[src/rtl/demux_dispatch_if.sv]
`default_nettype none
// ============================================================================
// Module      : demux_dispatch_if
// Description : Bundles the demux_dispatch word streams. One valid/ready
//               input stream carries a word and a destination address.
//               Four valid/ready output channels each present their head
//               word.
//
//               Signals (the slave modport shows the dispatcher's view):
//                 in_valid   producer offers a word
//                 in_ready   dispatcher accepts it this cycle
//                 in_addr    destination channel 0..3
//                 in_data    the word, WIDTH bits
//                 in_bcast   push to all channels (DEMUX_BROADCAST_EN only)
//                 out_valid  bit k: channel k head valid
//                 out_ready  bit k: channel k consumer takes its head
//                 out_data0..3  head word of each channel
//                 busy       any channel holds a word
//
//               Optional feature macro: DEMUX_BROADCAST_EN
// Revision    : 1.0 - initial release
// ============================================================================
interface demux_dispatch_if #(
    parameter int WIDTH = 16
);
    logic             in_valid;
    logic             in_ready;
    logic [1:0]       in_addr;
    logic [WIDTH-1:0] in_data;
`ifdef DEMUX_BROADCAST_EN
    logic             in_bcast;
`endif
    logic [3:0]       out_valid;
    logic [3:0]       out_ready;
    logic [WIDTH-1:0] out_data0;
    logic [WIDTH-1:0] out_data1;
    logic [WIDTH-1:0] out_data2;
    logic [WIDTH-1:0] out_data3;
    logic             busy;

    // Dispatcher side
    modport slave (
`ifdef DEMUX_BROADCAST_EN
        input  in_bcast,
`endif
        input  in_valid,
        input  in_addr,
        input  in_data,
        input  out_ready,
        output in_ready,
        output out_valid,
        output out_data0,
        output out_data1,
        output out_data2,
        output out_data3,
        output busy
    );

    // Producer / consumer side
    modport master (
`ifdef DEMUX_BROADCAST_EN
        output in_bcast,
`endif
        output in_valid,
        output in_addr,
        output in_data,
        output out_ready,
        input  in_ready,
        input  out_valid,
        input  out_data0,
        input  out_data1,
        input  out_data2,
        input  out_data3,
        input  busy
    );
endinterface
`default_nettype wire

[src/rtl/demux_dispatch.sv]
`default_nettype none
// ============================================================================
// Module      : demux_dispatch
// Description : Routes one valid/ready word stream to one of four output
//               channels, selected by a 2-bit address. Each channel owns a
//               2-entry FIFO, so a stalled consumer only blocks words aimed
//               at its own channel.
//
//               Ports:
//                 clk    single clock, all state on the rising edge
//                 rst_n  synchronous reset, active low
//                 bus    demux_dispatch_if.slave (see interface header)
//
//               Optional feature macro: DEMUX_BROADCAST_EN
//                 When defined, in_bcast=1 pushes an accepted word into all
//                 four FIFOs at once and in_addr is ignored. The word is
//                 accepted only when no FIFO is full.
// Revision    : 1.0 - initial release
// ============================================================================
module demux_dispatch #(
    parameter int WIDTH = 16
) (
    input  wire logic        clk,
    input  wire logic        rst_n,
    demux_dispatch_if.slave  bus
);

    localparam logic [1:0] c_cnt_full  = 2'd2;
    localparam logic [1:0] c_cnt_empty = 2'd0;

    logic [3:0]       w_full;
    logic [3:0]       w_nonempty;
    logic [3:0]       w_push;
    logic [3:0]       w_pop;
    logic [WIDTH-1:0] w_head [4];
    logic             w_ready;
    logic             w_accept;

    // ------------------------------------------------------------------
    // Input acceptance. Ready depends only on registered counts and the
    // reset, so no combinational path exists from out_ready to in_ready.
    // ------------------------------------------------------------------
`ifdef DEMUX_BROADCAST_EN
    assign w_ready = rst_n && (bus.in_bcast ? (w_full == 4'b0000)
                                            : !w_full[bus.in_addr]);
`else
    assign w_ready = rst_n && !w_full[bus.in_addr];
`endif

    assign w_accept = bus.in_valid && w_ready;

    // ------------------------------------------------------------------
    // Per-channel 2-entry FIFO
    // ------------------------------------------------------------------
    for (genvar k = 0; k < 4; k++) begin : g_ch
        logic [1:0]       r_cnt;
        logic             r_rd_ptr;
        logic             r_wr_ptr;
        logic [WIDTH-1:0] r_mem [2];
        logic             w_sel;

`ifdef DEMUX_BROADCAST_EN
        assign w_sel = bus.in_bcast || (bus.in_addr == 2'(k));
`else
        assign w_sel = (bus.in_addr == 2'(k));
`endif

        assign w_full[k]     = (r_cnt == c_cnt_full);
        assign w_nonempty[k] = (r_cnt != c_cnt_empty);
        assign w_push[k]     = w_accept && w_sel;
        // A pop needs a valid head, so an empty FIFO never pops even
        // when a same-edge push is filling it.
        assign w_pop[k]      = w_nonempty[k] && bus.out_ready[k];
        assign w_head[k]     = r_mem[r_rd_ptr];

        always_ff @(posedge clk) begin
            if (!rst_n) begin
                r_cnt    <= c_cnt_empty;
                r_rd_ptr <= 1'b0;
                r_wr_ptr <= 1'b0;
                r_mem[0] <= '0;
                r_mem[1] <= '0;
            end else begin
                if (w_push[k]) begin
                    r_mem[r_wr_ptr] <= bus.in_data;
                    r_wr_ptr        <= ~r_wr_ptr;
                end
                if (w_pop[k]) begin
                    r_rd_ptr <= ~r_rd_ptr;
                end
                // Push into a full FIFO is blocked by ready, so the
                // count never leaves 0..2.
                case ({w_push[k], w_pop[k]})
                    2'b10:   r_cnt <= r_cnt + 2'd1;
                    2'b01:   r_cnt <= r_cnt - 2'd1;
                    default: r_cnt <= r_cnt;
                endcase
            end
        end
    end

    // ------------------------------------------------------------------
    // Outputs, all taken from registered state
    // ------------------------------------------------------------------
    assign bus.in_ready  = w_ready;
    assign bus.out_valid = w_nonempty;
    assign bus.busy      = |w_nonempty;
    assign bus.out_data0 = w_head[0];
    assign bus.out_data1 = w_head[1];
    assign bus.out_data2 = w_head[2];
    assign bus.out_data3 = w_head[3];

endmodule
`default_nettype wire
[src/flat_wrapper.sv]
// flat-port wrapper written by rule: the top's interface ports become plain ports
module demux_dispatch_flat 
#(
    parameter int WIDTH = 16
)
  (clk, rst_n, bus_in_valid, bus_in_addr, bus_in_data, bus_out_ready, bus_in_ready, bus_out_valid, bus_out_data0, bus_out_data1, bus_out_data2, bus_out_data3, bus_busy);
  demux_dispatch_if #(.WIDTH(WIDTH)) bus_i ();
  input  wire logic clk;
  input  wire logic rst_n;
  input wire logic [$bits(bus_i.in_valid)-1:0] bus_in_valid;
  input wire logic [$bits(bus_i.in_addr)-1:0] bus_in_addr;
  input wire logic [$bits(bus_i.in_data)-1:0] bus_in_data;
  input wire logic [$bits(bus_i.out_ready)-1:0] bus_out_ready;
  output wire logic [$bits(bus_i.in_ready)-1:0] bus_in_ready;
  output wire logic [$bits(bus_i.out_valid)-1:0] bus_out_valid;
  output wire logic [$bits(bus_i.out_data0)-1:0] bus_out_data0;
  output wire logic [$bits(bus_i.out_data1)-1:0] bus_out_data1;
  output wire logic [$bits(bus_i.out_data2)-1:0] bus_out_data2;
  output wire logic [$bits(bus_i.out_data3)-1:0] bus_out_data3;
  output wire logic [$bits(bus_i.busy)-1:0] bus_busy;
  assign bus_i.in_valid = bus_in_valid;
  assign bus_i.in_addr = bus_in_addr;
  assign bus_i.in_data = bus_in_data;
  assign bus_i.out_ready = bus_out_ready;
  assign bus_in_ready = bus_i.in_ready;
  assign bus_out_valid = bus_i.out_valid;
  assign bus_out_data0 = bus_i.out_data0;
  assign bus_out_data1 = bus_i.out_data1;
  assign bus_out_data2 = bus_i.out_data2;
  assign bus_out_data3 = bus_i.out_data3;
  assign bus_busy = bus_i.busy;
  demux_dispatch #(.WIDTH(WIDTH)) u_core (.clk(clk), .rst_n(rst_n), .bus(bus_i));
endmodule
[config.mk]
export PLATFORM = ihp-sg13g2
export DESIGN_NAME = demux_dispatch_flat
export DESIGN_NICKNAME = d
export VERILOG_FILES = /design/src/rtl/demux_dispatch_if.sv /design/src/rtl/demux_dispatch.sv /design/src/flat_wrapper.sv
export SDC_FILE = /design/constraint.sdc
export NUM_CORES = 1
export LEC_CHECK = 0
export BUFFER_PORTS_ARGS = -buffer_cell sg13g2_buf_2
export CAP_MARGIN = 10
export CORE_MARGIN = 20
export CORE_UTILIZATION = 38
export DETAILED_ROUTE_END_ITERATION = 8
export GPL_TIMING_DRIVEN = 1
export PLACE_DENSITY = 0.57
export SLEW_MARGIN = 30
export SYNTH_ARGS = -nofsm -noshare
export SYNTH_HDL_FRONTEND = slang
export SYNTH_SLANG_ARGS = --single-unit
[constraint.sdc]
create_clock -name clk -period 1.85 [get_ports clk]
set_input_delay 0.0925 -clock clk [delete_from_list [all_inputs] [get_ports clk]]
set_output_delay 0.0925 -clock clk [all_outputs]
set_load 0.01 [all_outputs]
=== After elaboration in Yosys (flattened, before gate mapping) ===
Memory sizes are Yosys's and may differ from the RTL's. A register that Yosys moved wholly into a read port is not among the register bits.
Index checks and enable logic that the tools add are counted.

* Register bits after elaboration: 16
* Bits in latches: 0
* Bits in writable memories: 128
* Bits in read-only memories: 0
* Input bits: 25
* Output and inout port bits: 70
* Memories: 4

{| class="wikitable"
|+ Memory list
! memory !! depth !! width !! read ports !! clocked after Yosys merged registers in !! wr ports !! line !! source
|-
| u_core.g_ch[0].r_mem || 2 || 16 || 1 || 1 || 2 || demux_dispatch.sv:59 || <nowiki>logic [WIDTH-1:0] r_mem [2];</nowiki>
|-
| u_core.g_ch[1].r_mem || 2 || 16 || 1 || 1 || 2 || demux_dispatch.sv:59 ||
|-
| u_core.g_ch[2].r_mem || 2 || 16 || 1 || 1 || 2 || demux_dispatch.sv:59 ||
|-
| u_core.g_ch[3].r_mem || 2 || 16 || 1 || 1 || 2 || demux_dispatch.sv:59 ||
|}

* Add/subtract/negate cells: 8
* Multiply operators: 0
* Div/mod/pow operators: 0
* Magnitude comparators: 1
* Eq/ne operators: 15
* Shift-type cells: 0
* Mux-type cells: 39
* Bitwise gates (word level): 8
* Reduce and logical (&&, ||, !) cells: 25

{| class="wikitable"
|+ Operator list
! cell !! number
|-
| $mux 16 || 4
|-
| $reduce_or 16->1 || 4
|-
| $mux 1 || 30
|-
| $eq 2x2->1 const B || 10
|-
| $pmux 2 s2 || 4
|-
| $reduce_bool 2->1 || 8
|-
| $eq 2x1->1 const B || 5
|-
| $logic_and 1x1->1 || 10
|-
| $add 2x1->2 const B || 4
|-
| $not 1->1 || 8
|-
| $sub 2x1->2 const B || 4
|-
| $reduce_or 4->1 || 1
|-
| $lt 2x3->1 const B || 1
|-
| $bmux 1 s2 || 1
|-
| $logic_not 2->1 || 1
|-
| $logic_not 1->1 || 1
|}

=== Depth between registers and ports, before layout ===
Gate-level depths: netlist (run 1).

* Depth after elaboration: 12
* Mapped depth: 7

=== Least setup slack after synthesis (run 1) ===
Ideal clock, no wire load.

* Path kind: register to register
* Start: register u_core.g_ch[0].r_cnt[1]
* End: memory u_core.g_ch[0].r_mem[0][10]
* Setup time: 122 ps
* Arrival time: 908 ps
* Data required time: 1728 ps
* Slack: 820 ps
* Stages on the path, launching flop included: 7
* Path buffers: 3
* Cells stage by stage: dfrbpq_1 -> buf_2 -> nor2b_2 -> or4_1 -> buf_4 -> buf_2 -> mux2_1

{| class="wikitable"
|+ RTL lines
! what !! line !! source
|-
| from (decl) || demux_dispatch.sv:56 || <nowiki>logic [1:0] r_cnt;</nowiki>
|-
| from (signal assigned) || demux_dispatch.sv:78 || <nowiki>r_cnt <= c_cnt_empty;</nowiki>
|-
| from (signal assigned) || demux_dispatch.sv:94 || <nowiki>2'b10: r_cnt <= r_cnt + 2'd1;</nowiki>
|-
| from (signal assigned) || demux_dispatch.sv:95 || <nowiki>2'b01: r_cnt <= r_cnt - 2'd1;</nowiki>
|-
| to (decl) || demux_dispatch.sv:59 ||
|}

==> results by group, run 1 <==
Run status
  – Status: finished, violations left
  – Failing checks: max-fanout violations

Pwr
  – P_leak: 1232 nW
  – Pwr dens: 500.2 mW/mm2
  – Worst vdd ir: 0.006395 V

Synthesis
  – Synth cell count leaders: 192 x mux2_1, 148 x dfrbpq_1, 129 x and2_1, 45 x buf_1, 11 x nor2_1
  – Synth area leader: dfrbpq_1
  – Avg Cell Area, Syn: between 20 and 25 um2
  – Yosys top cell area share: 0.5294
  – Synthesized area: roughly 0.014 mm2
  – Yosys warns: 1
  – Mapped Cells: approximately 650
  – Count of cell types in the netlist: 29
  – Register area share after synthesis: 0.5294
  – Cell with the most instances after synthesis: mux2_1
  – Yosys reg bits: about 150
  – Synth Flop Type: dfrbpq_1
  – Largest cells by area after synthesis: dfrbpq_1 53%, mux2_1 25%, and2_1 8.5%, buf_1 2.4%, buf_8 1.2%

Final layout
  – Filler cells: between 2000 and 2500
  – Fraction of layout cells with a size suffix above 1: 0.1535
  – Final non-filler cell area: around 0.017 mm2
  – Nets: between 900 and 1000
  – Non-Filler Instances: about 950
  – Area Growth Syn to Fin: 25.54%
  – N_diodes: 0

Setup path
  – Crit path buf inv count: 2
  – Worst setup path class: reg2out
  – Slowest-stage cell, CP: dfrbpq_1
  – CP Data Required Time: around 1.8 ns
  – Startpoint Class: flop
  – Largest fanout on the critical path: 8
  – Crit. End Element: output port
  – CP cell instances: buf_1 -> mux2_1 -> buf_2
  – CP delay by family, top: buffers and inverters
  – Reg-to-Reg Start: u_core.g_ch[1].r_cnt[1]$_SDFFE_PN0P_
  – Worst path arrival time: between 1 and 1.5 ns
  – Worst path max stage delay: between 0.3 and 0.4 ns

Clock tree
  – Resize count post-CTS: 0
  – Reg clk slew, reported paths: around 0.02 ns
  – H-tree Lvls: 5
  – Skew-Pair Late Insertion Delay: about 0.37 ns
  – Clk sink count: 148
  – Clock Path Buffers: 3
  – CTS Root Cell: buf_8
  – CTS tree: done
  – CTS buffer count: slightly below 50

Detailed routing
  – DR vias/cell: 5.371
  – Detailed Routing Iterations Pass 1: 4
  – Via count: 5108
  – Routed WL: 26120 um
  – Wire per inst: 27.47 um
  – Initial DRC Count: about 140
  – Drt drc: 0
  – Detail Route Antenna Nets: 0

GRT
  – Initial antenna violation count: 0
  – First-pass GRT wire length: roughly 40000 um
  – Grt ovf: 0
  – Largest net degree at the start of global routing: 17
  – GRT Total Usage: 0.06710
  – Number of global-route vias before repair: ~5600

Placement
  – Instance area at placement: 0.01531 mm2
  – Placer congestion estimate: 0.5052
  – Placed cells: approximately 870
  – # port buffers: 94
  – DP Wirelength: around 20000 um

Timing
  – Clock Skews: between 0.01 and 0.015 ns
  – Worst Max-Slew Pin Slew: approximately 0.46 ns
  – Part of the cycle the worst path needs: 0.7498
  – Maximum clock frequency: 0.7209 GHz
  – Setup TNS: 0 ns
  – Slew margin rel.: 0.8179
  – Max-fanout violation count: 1
  – Post-layout minimum cycle time: approximately 1.4 ns
  – RSZ-0062 raised after global routing: false
  – Final Hold Fails: 0
  – Count of pins over their slew limit: 0
  – Final hold slack: ~0.032 ns
  – Final setup fails: 0

Floorplan
  – Die ar.: about 0.053 mm2
  – Die H: 229.8 um
  – Cell Rows: ~50
  – I/O pin count: between 90 and 100
  – Initial Utilization: 0.3900
  – Die Span X: around 230 um
  – Tap Count: 0
  – Core area: around 0.035 mm2

Worst hold path
  – Min-Delay Path Class: in2reg
  – Hold path start: bus_in_data[7]

Job
  – Max Cap Viol: 0
## registers in the layout, summed over array words and instances, names as in the netlist, named ones only
signal and count:
u_core.g_ch.r_mem 128, u_core.g_ch.r_cnt 8, u_core.g_ch.r_rd_ptr 4, u_core.g_ch.r_wr_ptr 4
## through the flow
step	setup slack [ns]	utilization	total power, mW
floorplan	0.8201	-	4.770
global placement	0.3992	0.4361	4.893
detailed placement	0.4193	0.4361	4.902
CTS	0.4056	0.4891	8.660
global route	0.3385	0.4896	8.866
finish	0.4628	0.4896	8.600
## cells by family after synthesis
family                 after synthesis  synth area share
AND/OR/NAND/NOR                    200            0.1387
multiplexers                       193            0.2572
flip-flops                         148            0.5294
buffers and inverters               77           0.05392
AO/OA/AOI/OAI                       19           0.01285
XOR/XNOR                             7          0.007419
other                                1         0.0005299
## power breakdown
| group | internal [mW] | switching [mW] |
|---|---|---|
| Clock | 2.58 | 1.13 |
| Sequential | 4.44 | 0.0335 |
| Combinational | 0.200 | 0.218 |
| Total | 7.22 | 1.38 |
## cell type report
cell class                      count  area, um2  share of cell area
Multi-Input combinational cell    419       5699              0.3315
Sequential cell                   148       7250              0.4217
Clock inverter                     12      65.32            0.003799
Inverter                            8      43.55            0.002533
Tie cell                          148       1074             0.06247
Clock buffer                       49       1504             0.08748
Timing Repair Buffer              167       1557             0.09054
## metal layers
metal	vias to the layer above	wire length, um	track usage
Metal1	2758	-	-
Metal3	52	11110	0.1018
Metal5	-	0	0
Metal2	2298	14820	0.1741
Metal4	0	196	0.0001670
## final timing paths
kind | endpoint | slack, ns | depth (start not counted)
max | bus_out_data0[13] | 0.46 | 3
min | u_core.g_ch[0].r_mem[0][7]$_SDFFCE_PN0P_ | 0.03 | 2
max reg2reg | u_core.g_ch[1].r_mem[0][10]$_SDFFCE_PN0P_ | 0.46 | 4
min reg2reg | u_core.g_ch[2].r_wr_ptr$_SDFFE_PN0P_ | 0.31 | 2
## placed cells by master, fill, tap and decap left out, types with 5 or more instances in the layout
cell type        n
nor4_1           8
and2_1         129
dfrbpq_1       148
or4_1            8
buf_1           53
nand4_1          5
mux2_1         192
nor2_1          11
buf_8           33
inv_1           20
buf_16          16
xor2_1           7
nor3_1           9
a21oi_1         10
buf_2           95
dlygate4sd3_1   19
o21ai_1          8
nand3b_1         5
tiehi          148
## what timing repair did
item,4_1_cts,5_1_grt
setup buffers,0,0
hold endpoints to repair,102,1
hold buffers,18,1
(Power assumes the default switching activity.)
==> inputs of run 2 (changes only) <==
==> constraint.sdc (replaced) <==
create_clock -name clk -period 1.35 [get_ports clk]
set_input_delay 0.0675 -clock clk [delete_from_list [all_inputs] [get_ports clk]]
set_output_delay 0.0675 -clock clk [all_outputs]
set_load 0.01 [all_outputs]
==> run 2 against run 1 <==
Against the previous run:
- the flow still finishes with violations (max-fanout violations)
- clock skew fell by 0.0026 ns
- count of clock-buffer cells in the layout did not move
- register-to-register slack got worse by 0.28 ns
- first-iteration DRC count rose by 81%
- sequential power rose by 37%
- largest cell class unchanged
- largest power group unchanged
==> results by group, run 2 (synthesis results as in run 1) <==
Run status
  – Status: finished, violations left
  – Failing checks: max-fanout violations

Floorplan
  – Die ar.: 0.05283 mm2 (unchanged)
  – Cell Rows: 49 (unchanged)
  – Tap Count: 0 (unchanged)
  – Die Span X: 229.8 um (unchanged)
  – Initial Utilization: 0.3900 (unchanged)
  – I/O pin count: 95 (unchanged)
  – Core area: 0.03512 mm2 (unchanged)
  – Die H: 229.8 um (unchanged)

Worst hold path
  – Min-Delay Path Class: in2reg

Final layout
  – Fraction of layout cells with a size suffix above 1: 0.1732 (+0.01971)
  – Most common cell after layout, fill and taps aside: mux2_1
  – Most flop-heavy register: u_core.g_ch.r_mem
  – Final non-filler cell area: 0.01743 mm2 (+1.4%)
  – Nets: 979 (+1.3%)
  – Area Growth Syn to Fin: 27.29%
  – N_diodes: 0 (unchanged)
  – Top flop regs: u_core.g_ch.r_mem x128, u_core.g_ch.r_cnt x8
  – Max reg flops: 128 (unchanged)
  – Commonest non-fill, non-tap cells in the layout: 192 x mux2_1, 148 x tiehi, 146 x dfrbpq_1

Detailed routing
  – Detail Route Antenna Nets: 0 (unchanged)
  – Initial DRC Count: 244 (+81%)
  – Detailed Routing Iterations Pass 1: 4 (unchanged)
  – Wire per inst: 27.27 um (-0.73%)
  – DR vias/cell: 5.331 (-0.75%)
  – Metal2 Routed Length: 14640 um (-1.2%)
  – Metal3 routed WL: 11380 um (+2.4%)
  – Routed WL: 26280 um (+0.62%)
  – Drt drc: 0 (unchanged)
  – Routed length on Metal4: 258 um (+32%)
  – Via count: 5139 (+0.61%)

GRT
  – Grt ovf: 0 (unchanged)
  – Initial antenna violation count: 0 (unchanged)
  – Number of global-route vias before repair: 5654 (+0.50%)
  – First-pass GRT wire length: 40100 um (+0.20%)
  – GRT Total Usage: 0.06721 (+0.0001106)
  – Largest net degree at the start of global routing: 17 (unchanged)

Timing
  – Setup TNS: 0 ns (unchanged)
  – RSZ-0062 raised after global routing: false
  – Worst Max-Slew Pin Slew: 0.2424 ns (-0.2142 ns)
  – Final Hold Fails: 0 (unchanged)
  – Post-layout minimum cycle time: approximately 1.3 ns
  – Final setup fails: 0 (unchanged)
  – Slew margin rel.: 0.9033 (+0.08543)
  – Max-fanout violation count: 1 (unchanged)
  – Part of the cycle the worst path needs: 0.9282
  – Count of pins over their slew limit: 0 (unchanged)
  – Maximum clock frequency: roughly 0.80 GHz
  – Final hold slack: 0.02726 ns (-0.004910 ns)
  – Clock Skews: 0.009275 ns (-0.002581 ns)

Clock tree
  – CTS buffer count: 49 (unchanged)
  – Clk sink count: 148 (unchanged)
  – CTS Root Cell: buf_8
  – CTS tree: done
  – H-tree Lvls: 5 (unchanged)
  – Reg clk slew, reported paths: 0.03 ns (about the same)
  – Skew-Pair Late Insertion Delay: 0.37 ns (about the same)
  – Clock Path Buffers: 3 (unchanged)

Pwr
  – Int Power: 9.903 mW (+37%)
  – Worst vdd ir: 0.009556 V (+49%)
  – Power, Total: 11.79 mW (+37%)
  – Logic pwr share: 0.050 (about the same)
  – P_leak: 1226 nW (-0.51%)
  – Pwr dens: 676.3 mW/mm2 (+35%)
  – Switching share of total power: 0.1598 (-0.0007915)
  – Sw Pwr: 1.884 mW (+36%)
  – Clk network pwr share: 0.430 (-0.002)
  – Seq pwr share: 0.520 (about the same)

Job
  – Max Cap Viol: 0 (unchanged)

Setup path
  – Startpoint Class: flop
  – Largest fanout on the critical path: 6 (-2)
  – Worst path max stage delay: 0.23 ns (-0.10 ns)
  – Slowest-stage cell, CP: dfrbpq_1
  – Worst path arrival time: 1.19 ns (-0.10 ns)
  – Worst setup path class: reg2out
  – CP Data Required Time: 1.28 ns (-0.48 ns)
  – CP cell instances: nor2b_2 -> buf_1 -> mux4_1 -> nor2_1 -> buf_2
  – Crit. End Element: output port

Placement
  – Instance area at placement: 0.01551 mm2 (+1.3%)
  – Placer congestion estimate: 0.5090 (+0.75%)
  – DP Wirelength: 20040 um (+1.1%)
  – # port buffers: 94 (unchanged)
-- run 2: changes by cell type in the layout (fill, tap and decap cells not counted), moves of 2 or more --
cell,delta
dfrbpq_1,-2
buf_1,-6
buf_2,+7
dfrbpq_2,+2
buf_8,+4
buf_4,+7
-- run 2: through the flow --
step	utilization	setup WS [ns]	std cells
final	0.4964	0.09699	964
after global routing	0.4964	0.01264	964
after CTS	0.4959	0.005475	963
after detailed placement	0.4418	0.1305	882
after global placement	0.4418	0.1613	882
after floorplan	-	0.3201	792
-- run 2: final timing paths --
kind                                                            from                                  endpoint  slack, ns  depth (start not counted)
worst min register to register  u_core.g_ch[1].r_wr_ptr$_SDFFE_PN0P_      u_core.g_ch[1].r_wr_ptr$_SDFFE_PN0P_       0.31                          2
worst max register to register  u_core.g_ch[2].r_cnt[1]$_SDFFE_PN0P_  u_core.g_ch[2].r_mem[0][4]$_SDFFCE_PN0P_       0.18                          4
worst min-delay path                                  bus_in_addr[1]      u_core.g_ch[2].r_cnt[1]$_SDFFE_PN0P_       0.03                          4
worst max-delay path            u_core.g_ch[1].r_cnt[1]$_SDFFE_PN0P_                              bus_in_ready        0.1                          5
-- run 2: critical path: cells and delay by family (launching register included) --
kind / cells / cell delay, ns
multiplexers: 1 / 0.18
AND/OR/NAND/NOR: 2 / 0.17
flip-flops: 1 / 0.23
buffers and inverters: 2 / 0.22
-- run 2: what timing repair did --
action                     in CTS  in global routing
gates resized for setup         1                  4
hold endpoints to repair      132                  0
setup buffers                   0                  1
setup endpoints to repair       1                 24
hold buffers                   20                  0
cloned                          0                  0
-- run 2: final cells by class --
class | count | area, um2
clock inverter | 12 | 65.32
tie | 148 | 1074
inverter | 8 | 43.55
clock buffer | 49 | 1504
timing repair buffer | 180 | 1789
fill | 1977 | 17690
sequential | 148 | 7254
multi-input combinational | 419 | 5703
-- run 2: power groups by stage --
stage	registers, mW	logic, mW	clock network [mW]
6_report	6.13	0.587	5.07
3_3_place_gp	6.17	0.547	0
4_1_cts	6.13	0.595	5.17
3_5_place_dp	6.18	0.556	0
2_1_floorplan	6.15	0.390	0
5_1_grt	6.13	0.651	5.37
-- run 2: routing by layer --
layer,track usage,part of all wire
Metal5,0,0.00019
Metal2,0.1680,0.56
Metal3,0.1072,0.43
Metal4,0,0.0098
==> inputs of run 3 (changes only) <==
--- a/config.mk
+++ b/config.mk
@@ -9,8 +9,9 @@
 export CAP_MARGIN = 10
 export CORE_MARGIN = 20
 export CORE_UTILIZATION = 38
+export CTS_BUF_LIST = sg13g2_buf_8
 export DETAILED_ROUTE_END_ITERATION = 8
-export GPL_TIMING_DRIVEN = 1
+export GPL_TIMING_DRIVEN = 0
 export PLACE_DENSITY = 0.57
 export SLEW_MARGIN = 30
 export SYNTH_ARGS = -nofsm -noshare
==> run 3 against run 2 <==
Against the previous run:
- final area decreased by 2.3%
- the flow still finishes with violations (max-fanout violations)
- hold slack improved by 0.0096 ns
- worst setup slack got worse by 0.031 ns
- combinational power increased by 2%
- sequential power about the same
- utilization decreased by 1.1 points
- clock power decreased by 19%
- via count decreased by 1.2%
- non-clock buffer count unchanged
==> results by group, run 3 (synthesis results as in run 1) <==
Run status
  – Status: finished, violations left
  – Failing checks: max-fanout violations

GRT
  – Number of global-route vias before repair: 5550 (-1.8%)
  – Grt ovf: 0 (unchanged)
  – Largest net degree at the start of global routing: 17 (unchanged)
  – Initial antenna violation count: 0 (unchanged)
  – First-pass GRT wire length: 41540 um (+3.6%)
  – GRT Total Usage: 0.07211 (+0.004903)

Pwr
  – Switching share of total power: 0.1643 (+0.004444)
  – Int Power: 9.032 mW (-8.8%)
  – Worst vdd ir: 0.009901 V (+3.6%)
  – Sw Pwr: 1.776 mW (-5.8%)
  – P_leak: 1233 nW (+0.63%)
  – Pwr dens: 634.5 mW/mm2 (-6.2%)
  – Logic pwr share: 0.055 (+0.005)
  – Seq pwr share: 0.566 (+0.046)
  – Power, Total: 10.81 mW (-8.3%)
  – Clk network pwr share: 0.378 (-0.052)

Detailed routing
  – Detail Route Antenna Nets: 0 (unchanged)
  – Top routing layer in use: Metal4
  – Via count: 5077 (-1.2%)
  – Routed length on Metal4: 236 um (-8.5%)
  – Wire per inst: 29.41 um (+7.8%)
  – Routed WL: 28350 um (+7.8%)
  – Drt drc: 0 (unchanged)
  – Initial DRC Count: 154 (-37%)
  – Metal3 routed WL: 13280 um (+17%)
  – Metal2 Routed Length: 14830 um (+1.3%)
  – Detailed Routing Iterations Pass 1: 4 (unchanged)
  – DR vias/cell: 5.267 (-1.2%)

Setup path
  – Worst path max stage delay: 0.24 ns (about the same)
  – Cell mode on critical path: buf_2
  – FF-to-FF setup slack: 0.07 ns (-0.11 ns)
  – Crit path buf inv count: 3 (+1)
  – Startpoint Class: flop
  – CP Data Required Time: 1.53 ns (+0.25 ns)
  – Slowest-stage cell, CP: dfrbpq_1
  – Largest fanout on the critical path: 8 (+2)
  – CP delay by family, top: buffers and inverters
  – Worst setup path class: reg2reg
  – CP cell instances: nor2b_2 -> nand3b_1 -> buf_4 -> buf_2 -> buf_2 -> mux2_1
  – Crit. End Element: flop
  – Worst path arrival time: 1.46 ns (+0.27 ns)

Floorplan
  – Die H: 229.8 um (unchanged)
  – Die ar.: 0.05283 mm2 (unchanged)
  – Initial Utilization: 0.3900 (unchanged)
  – Core area: 0.03512 mm2 (unchanged)
  – Die Span X: 229.8 um (unchanged)
  – Cell Rows: 49 (unchanged)
  – Tap Count: 0 (unchanged)
  – I/O pin count: 95 (unchanged)

Timing
  – Final Hold Fails: 0 (unchanged)
  – Max-fanout violation count: 1 (unchanged)
  – Count of pins over their slew limit: 0 (unchanged)
  – Clock Skews: 0.006176 ns (-0.003099 ns)
  – Worst Max-Slew Pin Slew: 0.4105 ns (+0.1681 ns)
  – Slew margin rel.: 0.8363 (-0.06706)
  – Part of the cycle the worst path needs: 0.9513 (+0.02316)
  – Post-layout minimum cycle time: 1.284 ns (+0.03126 ns)
  – Final setup fails: 0 (unchanged)
  – Maximum clock frequency: 0.7787 GHz (-2.4%)
  – Setup TNS: 0 ns (unchanged)

Final layout
  – Max reg flops: 128 (unchanged)
  – Filler cells: 2002 (+1.3%)
  – Area Growth Syn to Fin: 24.40%
  – N_diodes: 0 (unchanged)
  – End-of-flow core utilization: 0.4851 (-0.01126)
  – Top flop regs: u_core.g_ch.r_mem x128, u_core.g_ch.r_cnt x8
  – Most flop-heavy register: u_core.g_ch.r_mem
  – Nets: 979 (unchanged)
  – Fraction of layout cells with a size suffix above 1: 0.1763 (+0.003112)
  – Commonest non-fill, non-tap cells in the layout: 192 x mux2_1, 148 x tiehi, 144 x dfrbpq_1
  – Most common cell after layout, fill and taps aside: mux2_1
  – Final non-filler cell area: 0.01704 mm2 (-2.3%)

Clock tree
  – Skew-Pair Late Insertion Delay: 0.30 ns (-0.07 ns)
  – Reg clk slew, reported paths: 0.03 ns (about the same)
  – CTS buffer count: 49 (unchanged)
  – CTS tree: done
  – Clk sink count: 148 (unchanged)
  – CTS Root Cell: buf_8
  – Clock Path Buffers: 3 (unchanged)
  – H-tree Lvls: 5 (unchanged)

Placement
  – Instance area at placement: 0.01567 mm2 (+0.98%)
  – Placer congestion estimate: 0.5015 (-1.5%)
  – DP Wirelength: 21590 um (+7.7%)
  – # port buffers: 75 (-20%)

Job
  – Max Cap Viol: 0 (unchanged)

Worst hold path
  – Min-Delay Path Class: in2reg
## run 3: worst register-to-register path: stages (launching register included)
cell and delay (ns):
dfrbpq_1 0.24, nor2b_2 0.19, nand3b_1 0.11, buf_4 0.14
buf_2 0.13, buf_2 0.17, mux2_1 0.19
## run 3: routing by layer
metal   vias to the layer above  global-route usage
Metal3                       37              0.1249
Metal5                        -                   0
Metal1                     2791                   -
Metal4                        0                   0
Metal2                     2249              0.1676
## run 3: cell type report
cell class | count | area, um2 | share of cell area
repair buffers | 115 | 1067 | 0.06262
tie cells | 148 | 1074 | 0.06305
plain buffers | 65 | 671.3 | 0.03940
clock buffers | 49 | 1156 | 0.06784
multi-input cells | 419 | 5703 | 0.3347
flip-flops and latches | 148 | 7258 | 0.4260
inverters | 8 | 43.55 | 0.002556
clock inverters | 12 | 65.32 | 0.003834
## run 3: power by group through the flow
stage	logic, mW	clock network (mW)	registers [mW]
final	0.596	4.09	6.12
after CTS	0.600	4.13	6.12
after global placement	0.578	0	6.16
after global routing	0.663	4.35	6.13
after detailed placement	0.604	0	6.16
after floorplan	0.390	0	6.15
## run 3: final timing paths
path / endpoint / cells past startpoint / from
worst max-delay path: u_core.g_ch[3].r_mem[1][8]$_SDFFCE_PN0P_ / 6 / u_core.g_ch[3].r_cnt[1]$_SDFFE_PN0P_
worst min-delay path: u_core.g_ch[0].r_cnt[1]$_SDFFE_PN0P_ / 4 / bus_in_addr[1]
worst max register to register: u_core.g_ch[3].r_mem[1][8]$_SDFFCE_PN0P_ / 6 / u_core.g_ch[3].r_cnt[1]$_SDFFE_PN0P_
worst min register to register: u_core.g_ch[1].r_wr_ptr$_SDFFE_PN0P_ / 2 / u_core.g_ch[1].r_wr_ptr$_SDFFE_PN0P_
## run 3: timing repair
item / 4_1_cts / 5_1_grt
hold endpoints to repair: 6 / 0
hold buffers: 4 / 0
gates resized for setup: 18 / 9
setup buffers: 0 / 5
setup endpoints to repair: 94 / 59
## run 3: per-stage QoR
step	hold WS [ns]	setup WS, ns	cells
finish	0.03690	0.06573	964
global route	0.03020	-0.008127	964
CTS	0.01146	0.0007138	959
floorplan	0.1903	0.3201	792
detailed placement	0.3059	-0.2979	898
global placement	0.2975	0.1187	867
